$ cat src/rtl/serial_sub_pkg.sv
// Shared types and constants for the bit-serial subtractor.
package serial_sub_pkg;

    parameter int unsigned DefaultWidth = 8;

    typedef enum logic [1:0] {
        StIdle,
        StShift,
        StDone
    } state_t;

    // Bit counter width for a given operand width; never narrower than one bit.
    function automatic int unsigned cnt_width(input int unsigned width);
        return (width < 2) ? 1 : $clog2(width);
    endfunction

endpackage

$ cat src/rtl/serial_subtractor_if.sv
// Operand and result valid/ready channels of the serial subtractor.
// Carries the ovf flag only when SERIAL_SUB_OVERFLOW_EN is defined.
interface serial_subtractor_if #(
    parameter int unsigned WIDTH = 8
);
    logic             in_valid;
    logic             in_ready;
    logic [WIDTH-1:0] a;
    logic [WIDTH-1:0] b;
    logic             out_valid;
    logic             out_ready;
    logic [WIDTH-1:0] diff;
    logic             borrow;
`ifdef SERIAL_SUB_OVERFLOW_EN
    logic             ovf;
`endif

    modport master (
        output in_valid, a, b, out_ready,
`ifdef SERIAL_SUB_OVERFLOW_EN
        input  ovf,
`endif
        input  in_ready, out_valid, diff, borrow
    );

    modport slave (
        input  in_valid, a, b, out_ready,
`ifdef SERIAL_SUB_OVERFLOW_EN
        output ovf,
`endif
        output in_ready, out_valid, diff, borrow
    );

endinterface

$ cat src/rtl/half_subtractor.sv
// One-bit half subtractor: difference and borrow-out of x - y.
module half_subtractor (
    input  logic x_i,
    input  logic y_i,
    output logic d_o,
    output logic bo_o
);

    assign d_o  = x_i ^ y_i;
    assign bo_o = ~x_i & y_i;

endmodule

$ cat src/rtl/serial_subtractor.sv
// Bit-serial unsigned subtractor, LSB first, WIDTH cycles per operation.
// Optional signed-overflow flag when SERIAL_SUB_OVERFLOW_EN is defined.
module serial_subtractor
    import serial_sub_pkg::*;
#(
    parameter int unsigned WIDTH = DefaultWidth
) (
    input  logic                clk_i,
    input  logic                rst_ni,
    serial_subtractor_if.slave  bus
);

    localparam int unsigned CntW = cnt_width(WIDTH);

    state_t            state_q, state_d;
    logic [WIDTH-1:0]  a_sh_q, a_sh_d;
    logic [WIDTH-1:0]  b_sh_q, b_sh_d;
    logic [WIDTH-1:0]  res_q, res_d;
    logic [CntW-1:0]   cnt_q, cnt_d;
    logic              bw_q, bw_d;
    logic              d1, bo1, d_bit, bo2;

    // Full subtractor built from two half subtractors.
    half_subtractor u_hs_ab (
        .x_i  (a_sh_q[0]),
        .y_i  (b_sh_q[0]),
        .d_o  (d1),
        .bo_o (bo1)
    );

    half_subtractor u_hs_bw (
        .x_i  (d1),
        .y_i  (bw_q),
        .d_o  (d_bit),
        .bo_o (bo2)
    );

    always_comb begin
        state_d = state_q;
        a_sh_d  = a_sh_q;
        b_sh_d  = b_sh_q;
        res_d   = res_q;
        cnt_d   = cnt_q;
        bw_d    = bw_q;
        unique case (state_q)
            StIdle: begin
                if (bus.in_valid) begin
                    a_sh_d  = bus.a;
                    b_sh_d  = bus.b;
                    bw_d    = 1'b0;
                    cnt_d   = '0;
                    state_d = StShift;
                end
            end
            StShift: begin
                a_sh_d = a_sh_q >> 1;
                b_sh_d = b_sh_q >> 1;
                res_d  = {d_bit, res_q[WIDTH-1:1]};
                bw_d   = bo1 | bo2;
                cnt_d  = cnt_q + 1'b1;
                if (cnt_q == CntW'(WIDTH - 1)) begin
                    state_d = StDone;
                end
            end
            StDone: begin
                if (bus.out_ready) begin
                    state_d = StIdle;
                end
            end
            default: state_d = StIdle;
        endcase
    end

    always_ff @(posedge clk_i) begin
        if (!rst_ni) begin
            state_q <= StIdle;
            a_sh_q  <= '0;
            b_sh_q  <= '0;
            res_q   <= '0;
            cnt_q   <= '0;
            bw_q    <= 1'b0;
        end else begin
            state_q <= state_d;
            a_sh_q  <= a_sh_d;
            b_sh_q  <= b_sh_d;
            res_q   <= res_d;
            cnt_q   <= cnt_d;
            bw_q    <= bw_d;
        end
    end

    assign bus.in_ready  = (state_q == StIdle);
    assign bus.out_valid = (state_q == StDone);
    assign bus.diff      = res_q;
    assign bus.borrow    = bw_q;

`ifdef SERIAL_SUB_OVERFLOW_EN
    logic a_msb_q, b_msb_q;

    // Operand sign bits are shifted out during SHIFT, so keep a copy.
    always_ff @(posedge clk_i) begin
        if (!rst_ni) begin
            a_msb_q <= 1'b0;
            b_msb_q <= 1'b0;
        end else if (state_q == StIdle && bus.in_valid) begin
            a_msb_q <= bus.a[WIDTH-1];
            b_msb_q <= bus.b[WIDTH-1];
        end
    end

    assign bus.ovf = (a_msb_q != b_msb_q) && (res_q[WIDTH-1] != a_msb_q);
`endif

endmodule

$ cat src/flat_wrapper.sv
// flat-port wrapper written by rule: the top's interface ports become plain ports
module serial_subtractor_flat import serial_sub_pkg::*;
#(
    parameter int unsigned WIDTH = DefaultWidth
)
  (clk_i, rst_ni, bus_in_valid, bus_a, bus_b, bus_out_ready, bus_in_ready, bus_out_valid, bus_diff, bus_borrow);
  serial_subtractor_if #(.WIDTH(WIDTH)) bus_i ();
  input  logic clk_i;
  input  logic rst_ni;
  input wire logic [$bits(bus_i.in_valid)-1:0] bus_in_valid;
  input wire logic [$bits(bus_i.a)-1:0] bus_a;
  input wire logic [$bits(bus_i.b)-1:0] bus_b;
  input wire logic [$bits(bus_i.out_ready)-1:0] bus_out_ready;
  output wire logic [$bits(bus_i.in_ready)-1:0] bus_in_ready;
  output wire logic [$bits(bus_i.out_valid)-1:0] bus_out_valid;
  output wire logic [$bits(bus_i.diff)-1:0] bus_diff;
  output wire logic [$bits(bus_i.borrow)-1:0] bus_borrow;
  assign bus_i.in_valid = bus_in_valid;
  assign bus_i.a = bus_a;
  assign bus_i.b = bus_b;
  assign bus_i.out_ready = bus_out_ready;
  assign bus_in_ready = bus_i.in_ready;
  assign bus_out_valid = bus_i.out_valid;
  assign bus_diff = bus_i.diff;
  assign bus_borrow = bus_i.borrow;
  serial_subtractor #(.WIDTH(WIDTH)) u_core (.clk_i(clk_i), .rst_ni(rst_ni), .bus(bus_i));
endmodule
$ cat config.mk
export PLATFORM = asap7
export DESIGN_NAME = serial_subtractor_flat
export DESIGN_NICKNAME = d
export VERILOG_FILES = /design/src/rtl/serial_sub_pkg.sv /design/src/rtl/serial_subtractor_if.sv /design/src/rtl/half_subtractor.sv /design/src/rtl/serial_subtractor.sv /design/src/flat_wrapper.sv
export SDC_FILE = /design/constraint.sdc
export NUM_CORES = 1
export LEC_CHECK = 0
export ABC_CLOCK_PERIOD_IN_PS = 350
export BUFFER_PORTS_ARGS = -buffer_cell BUFx2_ASAP7_75t_R
export CORE_ASPECT_RATIO = 0.7
export CORE_MARGIN = 1.5
export CORE_UTILIZATION = 30
export CORNER = TC
export DETAILED_ROUTE_END_ITERATION = 16
export PLACE_DENSITY = 0.47
export RECOVER_POWER = 100
export SLEW_MARGIN = 20
export SYNTH_ARGS = -nofsm -noshare
export SYNTH_HDL_FRONTEND = slang
export SYNTH_SLANG_ARGS = --single-unit
$ cat constraint.sdc
# times in ps, capacitances in fF
create_clock -name clk_i -period 350 [get_ports clk_i]
set_clock_uncertainty 5 [all_clocks]
set_input_delay 35 -clock clk_i [delete_from_list [all_inputs] [get_ports clk_i]]
set_output_delay 35 -clock clk_i [all_outputs]
set_load 1 [all_outputs]
==> metrics.txt, run 1 <==
largest net degree at the start of global routing=33; Worst Setup EP=u_core.a_sh_q[0]$_SDFFE_PN0P_; clock-pin slew on the worst setup and hold paths=29 ps; # IOs=31; most frequent cells in the layout=BUFx2, DFFHQNx1, OA211x2; worst reg2reg setup slack=61 ps; Initial Utilization=0.3166; worst vdd ir=roughly 0.0019 V; floorplan core area=approximately 70 um2; post-route minimum period=289.2 ps; WP data required=around 380 ps; M4 usage=0.02103; Post-CTS Setup Bufs=0; DRC=0; R2R cell count=6; max_slew headroom=0.6729; Pwr Density=9225 nW/um2; register area share after synthesis=0.4032; DIE AREA=around 130 um2; ANT cells=0; drt wl/cell=1.719 um; Tightest Pin Transition=104.7 ps; dpl ws=69.03 ps; cts bufs inserted=5; crit path launch=u_core.state_q[1]$_SDFFE_PN0P_; Worst EP arrival=322 ps; final hold violation count=0; synthesized area per cell=0.1323 um2; DRT Pass-1 Iters=3; fmax=3.458 GHz; total number of vias=1490; M3 usage=0.07005; Final Instance Area=about 25 um2; Post-Synthesis Cells=164; number of global-route vias before repair=1416; RSZ-0062 raised after global routing=false; Leak=20.14 nW; setup violators final=0; post-synthesis cell type count=22; post-CTS sizing=0; global route hottest layer=M2; fin nets=212; r2r endpoint=u_core.a_sh_q[0]$_SDFFE_PN0P_; period utilization=0.8263; first-pass GRT wire length=approximately 670 um; CTS H-Tree Depth=2; commonest non-fill, non-tap cell in the layout=BUFx2; Synthesized Nets=between 150 and 200; Crit Path Max Fanout=18; clock tree buffer depth=2; Vias/cell=6.157; Die H=10.12 um; post-route setup TNS=0 ps; total clock sinks=30; share of layout cells above drive strength 1=0.4531; CTS tree=done; Max Cap Viol=0; Final Slew Violations=0; Detailed Route WL=416 um; Antenna Nets Post-Route=0; GR Layer Usage M2=0.08225; synthesized area=21.70 um2; CTS Hold Bufs=0; Die X=13.16 um; status=finished clean; total global routing overflow=0; CTS Root Buffer Type=BUFx2; Post-synth ARST share=0; num rows=25; HPWL Detailed=301.1 um; P&R area growth vs syn=13.51%; Worst Setup End Kind=register; YS warnings=1; Iter 0 DRT Violations=53; Placed Area=23.95 um2; crit path kind=reg2reg; setup ws final=~61 ps; Routability Congestion=0.4884; buffers added on ports=30; Top FF cell, synth=DFFHQNx1; GRT Overall Usage=0.03888; Worst-Skew Late Latency=51 ps; fill count=approximately 360; Yosys reg bits=30; Worst setup SP type=register; Worst R2R Start=u_core.state_q[1]$_SDFFE_PN0P_; Worst Hold Class=in2reg
[kinds of logic (layout without fill, tap and decap cells)]
family / after synthesis / after routing / share of synthesized area
buffers and inverters: 33 / 61 / 0.1230
and+or+nand+nor: 41 / 41 / 0.1673
DFF: 30 / 30 / 0.4032
adders and majority gates: 1 / 1 / 0.009409
AOI/OAI and AO/OA: 59 / 59 / 0.2970
[power breakdown]
part	switching (mW)	internal (mW)	leakage, nW
sequential	0.00505	0.110	6.76
clock	0.0356	0.0344	0.853
combinational	0.0197	0.0228	12.5
[state kept, by name (all words and copies together), names as in the netlist]
register,cells
u_core.bus.diff,8
u_core.cnt_q,3
u_core.b_sh_q,8
u_core.bus.borrow,1
u_core.state_q,2
u_core.a_sh_q,8
[final cells by class]
class	count	area (um2)	area share
clock buffers	8	0.7582	0.03079
inverters	20	0.9040	0.03671
multi-input cells	101	10.28	0.4174
flip-flops and latches	30	8.748	0.3552
well taps	50	1.458	0.05921
repair buffers	33	2.479	0.1007
[critical path: stages, from the launching register on]
cell      delay [ps]
DFFHQNx1          61
BUFx2             46
INVx1             34
AO21x1            29
BUFx2             46
NAND2x1           22
OA211x2           29
[per-stage QoR]
stage / power [mW] / instances / hold slack (ps) / util
finish: 0.2272 / 242 / 14.14 / 0.3594
global route: 0.2332 / 242 / 12.02 / 0.3594
CTS: 0.2289 / 242 / 13.43 / 0.3606
detailed placement: 0.1619 / 234 / 65.56 / 0.3496
global placement: 0.1616 / 234 / 65.18 / 0.3496
floorplan: 0.1564 / 164 / 50.94 / -
[per-layer routing]
| layer | up-vias | share of wire | routed length (um) |
|---|---|---|---|
| M7 | - | 0 | 0 |
| M6 | 0 | 0 | 0 |
| M3 | 65 | 0.44 | 184 |
| M1 | 610 | - | - |
| M2 | 789 | 0.43 | 177 |
| M4 | 26 | 0.072 | 30 |
| M5 | 0 | 0.055 | 23 |
[cells in the mapped netlist (all sizes together) (2+ instances only)]
master	number	share of area
DFFHQN	30	0.40
NOR2	2	0.0081
AO22	2	0.012
AND2	17	0.069
AO32	3	0.016
AO21	13	0.052
BUF	13	0.079
AND3	6	0.024
OA211	20	0.11
NAND2	13	0.052
OAI21	12	0.065
INV	20	0.044
OA21	8	0.038
AND4	2	0.0094
[worst min path at each step]
stage,from,to,slack [ps],depth (start not counted)
after floorplan,rst_ni,u_core.cnt_q[2]$_SDFFE_PN0P_,51,2
after global placement,u_core.a_sh_q[7]$_SDFFE_PN0P_,u_core.a_sh_q[7]$_SDFFE_PN0P_,65,2
after detailed placement,u_core.a_sh_q[7]$_SDFFE_PN0P_,u_core.a_sh_q[7]$_SDFFE_PN0P_,66,2
after CTS,bus_b[7],u_core.b_sh_q[7]$_SDFFE_PN0P_,13,3
after global routing,bus_b[7],u_core.b_sh_q[7]$_SDFFE_PN0P_,12,3
final,bus_b[7],u_core.b_sh_q[7]$_SDFFE_PN0P_,14,3
Power figures use the tool's default switching activity.
==> run 2: changes to the inputs <==
--- a/config.mk
+++ b/config.mk
@@ -5,14 +5,14 @@
 export SDC_FILE = /design/constraint.sdc
 export NUM_CORES = 1
 export LEC_CHECK = 0
-export ABC_CLOCK_PERIOD_IN_PS = 350
+export ABC_CLOCK_PERIOD_IN_PS = 259
 export BUFFER_PORTS_ARGS = -buffer_cell BUFx2_ASAP7_75t_R
 export CORE_ASPECT_RATIO = 0.7
 export CORE_MARGIN = 1.5
 export CORE_UTILIZATION = 30
 export CORNER = TC
 export DETAILED_ROUTE_END_ITERATION = 16
-export PLACE_DENSITY = 0.47
+export PLACE_DENSITY = 0.49
 export RECOVER_POWER = 100
 export SLEW_MARGIN = 20
 export SYNTH_ARGS = -nofsm -noshare
==> constraint.sdc (replaced) <==
# times in ps, capacitances in fF
create_clock -name clk_i -period 259 [get_ports clk_i]
set_clock_uncertainty 5 [all_clocks]
set_input_delay 25.9 -clock clk_i [delete_from_list [all_inputs] [get_ports clk_i]]
set_output_delay 25.9 -clock clk_i [all_outputs]
set_load 1 [all_outputs]
==> run 2 against run 1 <==
Effect of this change:
- first-iteration DRC count increased by 28%
- worst setup slack got worse by 50 ps
- highest routed layer unchanged
- via count decreased by 2.1%
- clock power increased by 26%
- largest cell class unchanged
- die area unchanged
- global-route usage about the same
==> metrics.txt, run 2 (synthesized netlist as in run 1, its figures left out) <==
drt wl/cell=1.616 um (-6.0%); multi-input logic area=10.28 um2 (unchanged); setup violators final=0 (unchanged); CTS Hold Bufs=0 (unchanged); number of global-route vias before repair=1384 (-2.3%); DRC=0 (unchanged); clock-pin slew on the worst setup and hold paths=28 ps (about the same); total global routing overflow=0 (unchanged); CTS tree=done; post-CTS sizing=0 (unchanged); Pwr Density=12100 nW/um2 (+31%); worst vdd ir=0.002555 V (+37%); Post-CTS Setup Bufs=0 (unchanged); buffers added on ports=30 (unchanged); P&R area growth vs syn=14.78%; floorplan core area=68.53 um2 (unchanged); largest net degree at the start of global routing=33 (unchanged); Worst Setup End Kind=register; Worst EP arrival=284 ps (-38 ps); fmax=4.034 GHz (+17%); # IOs=31 (unchanged); clock tree buffer depth=2 (unchanged); Min-Delay Startpoint=bus_b[7]; post-route setup TNS=0 ps (unchanged); DRT Pass-1 Iters=4 (+1); first-pass GRT wire length=650 um (-2.3%); Antenna Nets Post-Route=0 (unchanged); GRT Overall Usage=0.03872 (-0.0001637); share of layout cells above drive strength 1=0.4667 (+0.01354); total number of vias=1458 (-2.1%); Worst R2R Start=u_core.state_q[1]$_SDFFE_PN0P_; status=finished clean; commonest non-fill, non-tap cell in the layout=BUFx2; max_slew headroom=0.6906 (+0.01771); RSZ-0062 raised after global routing=false; most frequent cells in the layout=BUFx2, DFFHQNx1, OA211x2; Routability Congestion=0.4828 (-1.1%); fin nets=215 (+1.4%); Final Slew Violations=0 (unchanged); Initial Utilization=0.3166 (unchanged); Worst Hold Class=in2reg; post-route minimum period=247.9 ps (-41.29 ps); CTS Root Buffer Type=BUFx2; num rows=25 (unchanged); CTS H-Tree Depth=2 (unchanged); Leak=20.71 nW (+2.8%); Placed Area=24.22 um2 (+1.1%); Worst setup SP type=register; WP data required=295 ps (-88 ps); Crit Path Max Fanout=17 (-1); dpl ws=21.08 ps (-47.95 ps); ANT cells=0 (unchanged); Max Cap Viol=0 (unchanged); final hold violation count=0 (unchanged); DIE AREA=133.2 um2 (unchanged); setup ws final=11.09 ps (-49.71 ps); Detailed Route WL=396 um (-4.8%); Iter 0 DRT Violations=68 (+28%); Die H=10.12 um (unchanged); Vias/cell=5.951 (-3.3%); crit path kind=reg2reg; register area=8.748 um2 (unchanged); total clock sinks=30 (unchanged); Tightest Pin Transition=99.00 ps (-5.667 ps); Die X=13.16 um (unchanged); crit path launch=u_core.state_q[1]$_SDFFE_PN0P_; Worst-Skew Late Latency=51 ps (about the same); HPWL Detailed=293.2 um (-2.6%); Final Instance Area=24.90 um2 (+1.1%); cts bufs inserted=5 (unchanged); fill count=339 (-4.5%); period utilization=0.9572 (+0.1309)
[run 2: changes by cell type in the layout (fill, tap and decap cells not counted), sizes merged]
cell / previous run / this run
BUF: 41 / 44
[run 2: through the flow]
step           cells  hold slack [ps]  total power, mW    util
2_1_floorplan    164            41.84           0.2114       -
3_3_place_gp     237            63.24           0.2191  0.3534
5_1_grt          245            3.200           0.3117  0.3634
6_report         245            6.362           0.3012  0.3634
4_1_cts          245            3.949           0.3043  0.3638
3_5_place_dp     237            63.27           0.2193  0.3534
[run 2: area by class of cell]
type / instances / area share
Tap cell: 50 / 0.05855
Timing Repair Buffer: 36 / 0.1101
Multi-Input combinational cell: 101 / 0.4128
Inverter: 20 / 0.03864
Clock buffer: 8 / 0.02869
Sequential cell: 30 / 0.3513
[run 2: critical path: stages (launching register included)]
cell and delay [ps]:
DFFHQNx1 84, INVx5 19, AO21x1 19, BUFx2 49, OA21x2 38, OA21x2 21
[run 2: routing by layer]
metal,track usage,wire [um]
M7,0,0
M6,0,0
M5,0.01905,23
M4,0.02249,31
M3,0.06700,172
M2,0.08192,168
[run 2: worst paths after layout]
kind	endpoint	slack, ps	cells after the start
worst min register to register	u_core.bus.borrow$_SDFFE_PN0P_	64	2
worst max register to register	u_core.cnt_q[1]$_SDFFE_PN0P_	11	5
worst min-delay path	u_core.b_sh_q[7]$_SDFFE_PN0P_	6	3
worst max-delay path	u_core.cnt_q[1]$_SDFFE_PN0P_	11	5
[run 2: power by group]
| part | switching, mW | total (mW) | internal, mW |
|---|---|---|---|
| registers | 0.00641 | 0.155 | 0.148 |
| logic | 0.0267 | 0.0581 | 0.0313 |
| clock network | 0.0479 | 0.0885 | 0.0406 |
| total | 0.0811 | 0.301 | 0.220 |
==> run 3: changes to the inputs <==
--- a/config.mk
+++ b/config.mk
@@ -11,6 +11,7 @@
 export CORE_MARGIN = 1.5
 export CORE_UTILIZATION = 30
 export CORNER = TC
+export CTS_BUF_LIST = BUFx16f_ASAP7_75t_R
 export DETAILED_ROUTE_END_ITERATION = 16
 export PLACE_DENSITY = 0.49
 export RECOVER_POWER = 100
==> run 3 against run 2 <==
Effect of this change:
- worst setup slack better by 12 ps
- die area unchanged
- count of clock-buffer cells in the layout shrank 3
- via count fell by 0.48%
- flip-flop and latch count did not move
- design area is 4.3% higher
- utilization rose by 1.6 points
- register-to-register slack better by 12 ps
- sequential share of layout area decreased by 1.4 points
- combinational power about the same
- critical path type unchanged
- critical endpoint is now u_core.b_sh_q[0]$_SDFFE_PN0P_
- largest power group is now clock
- highest routed layer unchanged
==> metrics.txt, run 3 (synthesized netlist as in run 1, its figures left out) <==
total power=0.4146 mW (+38%); crit path launch=u_core.state_q[0]$_SDFFE_PN0P_; CTS Root Buffer Type=BUFx16f; Tightest Pin Transition=100.8 ps (+1.772 ps); period utilization=0.9099 (-0.04733); num rows=25 (unchanged); Worst R2R Start=u_core.state_q[0]$_SDFFE_PN0P_; setup violators final=0 (unchanged); total number of vias=1451 (-0.48%); Worst Hold Class=in2reg; fmax=4.244 GHz (+5.2%); post-route setup TNS=0 ps (unchanged); R2R cell count=4 (-1); GRT Overall Usage=0.03951 (+0.0007880); Die X=13.16 um (unchanged); Antenna Nets Post-Route=0 (unchanged); Leak=22.63 nW (+9.3%); max_slew headroom=0.6851 (-0.005537); post-CTS sizing=0 (unchanged); CTS tree=done; most frequent cells in the layout=BUFx2, DFFHQNx1, OA211x2; Vias/cell=5.922 (-0.48%); commonest non-fill, non-tap cell in the layout=BUFx2; Worst Setup End Kind=register; Worst Setup EP=u_core.b_sh_q[0]$_SDFFE_PN0P_; P&R area growth vs syn=19.69%; fin nets=215 (unchanged); WP data required=281 ps (-15 ps); total global routing overflow=0 (unchanged); Crit Path Max Fanout=16 (-1); r2r endpoint=u_core.b_sh_q[0]$_SDFFE_PN0P_; Worst setup SP type=register; Final Instance Area=25.97 um2 (+4.3%); top sig layer=M5; clock tree buffer depth=2 (unchanged); HPWL Detailed=293.2 um (unchanged); RSZ-0062 raised after global routing=false; drt wl/cell=1.641 um (+1.5%); CTS Hold Bufs=0 (unchanged); floorplan core area=68.53 um2 (unchanged); M3 WL post-DR=178 um (+3.5%); Finished Core Util=0.3789 (+0.01553); Placed Area=24.22 um2 (unchanged); most frequent CP cell=OA21x2; worst reg2reg setup slack=23 ps (+12 ps); first-pass GRT wire length=661 um (+1.7%); WL M4=36 um (+16%); Detailed Route WL=402 um (+1.5%); number of global-route vias before repair=1412 (+2.0%); DIE AREA=133.2 um2 (unchanged); Initial Utilization=0.3166 (unchanged); CTS H-Tree Depth=2 (unchanged); largest net degree at the start of global routing=33 (unchanged); DRT Pass-1 Iters=4 (unchanged); Pwr Density=15970 nW/um2 (+32%); Post-CTS Setup Bufs=0 (unchanged); Worst-Skew Late Latency=39 ps (-12 ps); Max stage delay cell, worst path=OA21x2; Final Slew Violations=0 (unchanged); fill count=336 (-0.88%); Worst EP arrival=257 ps (-27 ps); Max Cap Viol=0 (unchanged); # IOs=31 (unchanged); ANT cells=0 (unchanged); DRT M2 WL=163 um (-3.0%); buffers added on ports=30 (unchanged); final hold violation count=0 (unchanged); cts bufs inserted=5 (unchanged); DRC=0 (unchanged); CP peak stage delay=69 ps (-15 ps); Iter 0 DRT Violations=59 (-13%); total clock sinks=30 (unchanged); worst vdd ir=0.004131 V (+62%); clock-pin slew on the worst setup and hold paths=9 ps (-18 ps); Routability Congestion=0.4828 (unchanged); Die H=10.12 um (unchanged); status=finished clean; share of layout cells above drive strength 1=0.4667 (unchanged); crit path kind=reg2reg; crit path cell chain=INVx3, OA21x2, OA21x2, OA21x2; post-route minimum period=235.7 ps (-12.26 ps)
==> run 3: stage by stage <==
| step | std cells | hold slack, ps | setup WS [ps] |
|---|---|---|---|
| after floorplan | 164 | 41.84 | 36.04 |
| after global routing | 245 | 21.93 | 16.30 |
| after detailed placement | 237 | 63.27 | 21.08 |
| after CTS | 245 | 20.77 | 22.23 |
| final | 245 | 22.00 | 23.35 |
| after global placement | 237 | 63.24 | 22.72 |
==> run 3: worst min-delay path by stage <==
stage / start / slack, ps / depth (start not counted) / endpoint
after global routing: bus_a[7] / 22 / 3 / u_core.a_sh_q[7]$_SDFFE_PN0P_
after global placement: bus_a[7] / 63 / 3 / u_core.a_sh_q[7]$_SDFFE_PN0P_
after floorplan: rst_ni / 42 / 2 / u_core.cnt_q[2]$_SDFFE_PN0P_
after detailed placement: bus_a[7] / 63 / 3 / u_core.a_sh_q[7]$_SDFFE_PN0P_
after CTS: bus_b[7] / 21 / 3 / u_core.b_sh_q[7]$_SDFFE_PN0P_
final: bus_b[7] / 22 / 3 / u_core.b_sh_q[7]$_SDFFE_PN0P_
==> run 3: metal layers <==
metal	up-vias	GRT usage
M1	616	-
M7	-	0
M4	26	0.02599
M5	0	0.01714
M3	72	0.06817
M6	0	0
M2	737	0.08296
==> run 3: worst max-delay path: cells and delay by family, from the launching register on <==
family | cells | cell delay (ps)
flops | 1 | 57
compound gates | 3 | 128
buf+inv | 1 | 29
==> run 3: cell type report <==
type	instances	area (um2)	share of cell area
clock buffers	5	1.604	0.06176
clock inverters	3	0.1750	0.006738
multi-input cells	101	10.28	0.3958
repair buffers	36	2.741	0.1056
well taps	50	1.458	0.05615
inverters	20	0.9623	0.03706
flip-flops and latches	30	8.748	0.3369
==> run 3: power breakdown <==
part	internal, mW	switching (mW)	leakage (nW)	total [mW]
Clock	0.136	0.0630	2.71	0.199
Combinational	0.0314	0.0269	13.2	0.0583
Sequential	0.151	0.00640	6.76	0.158
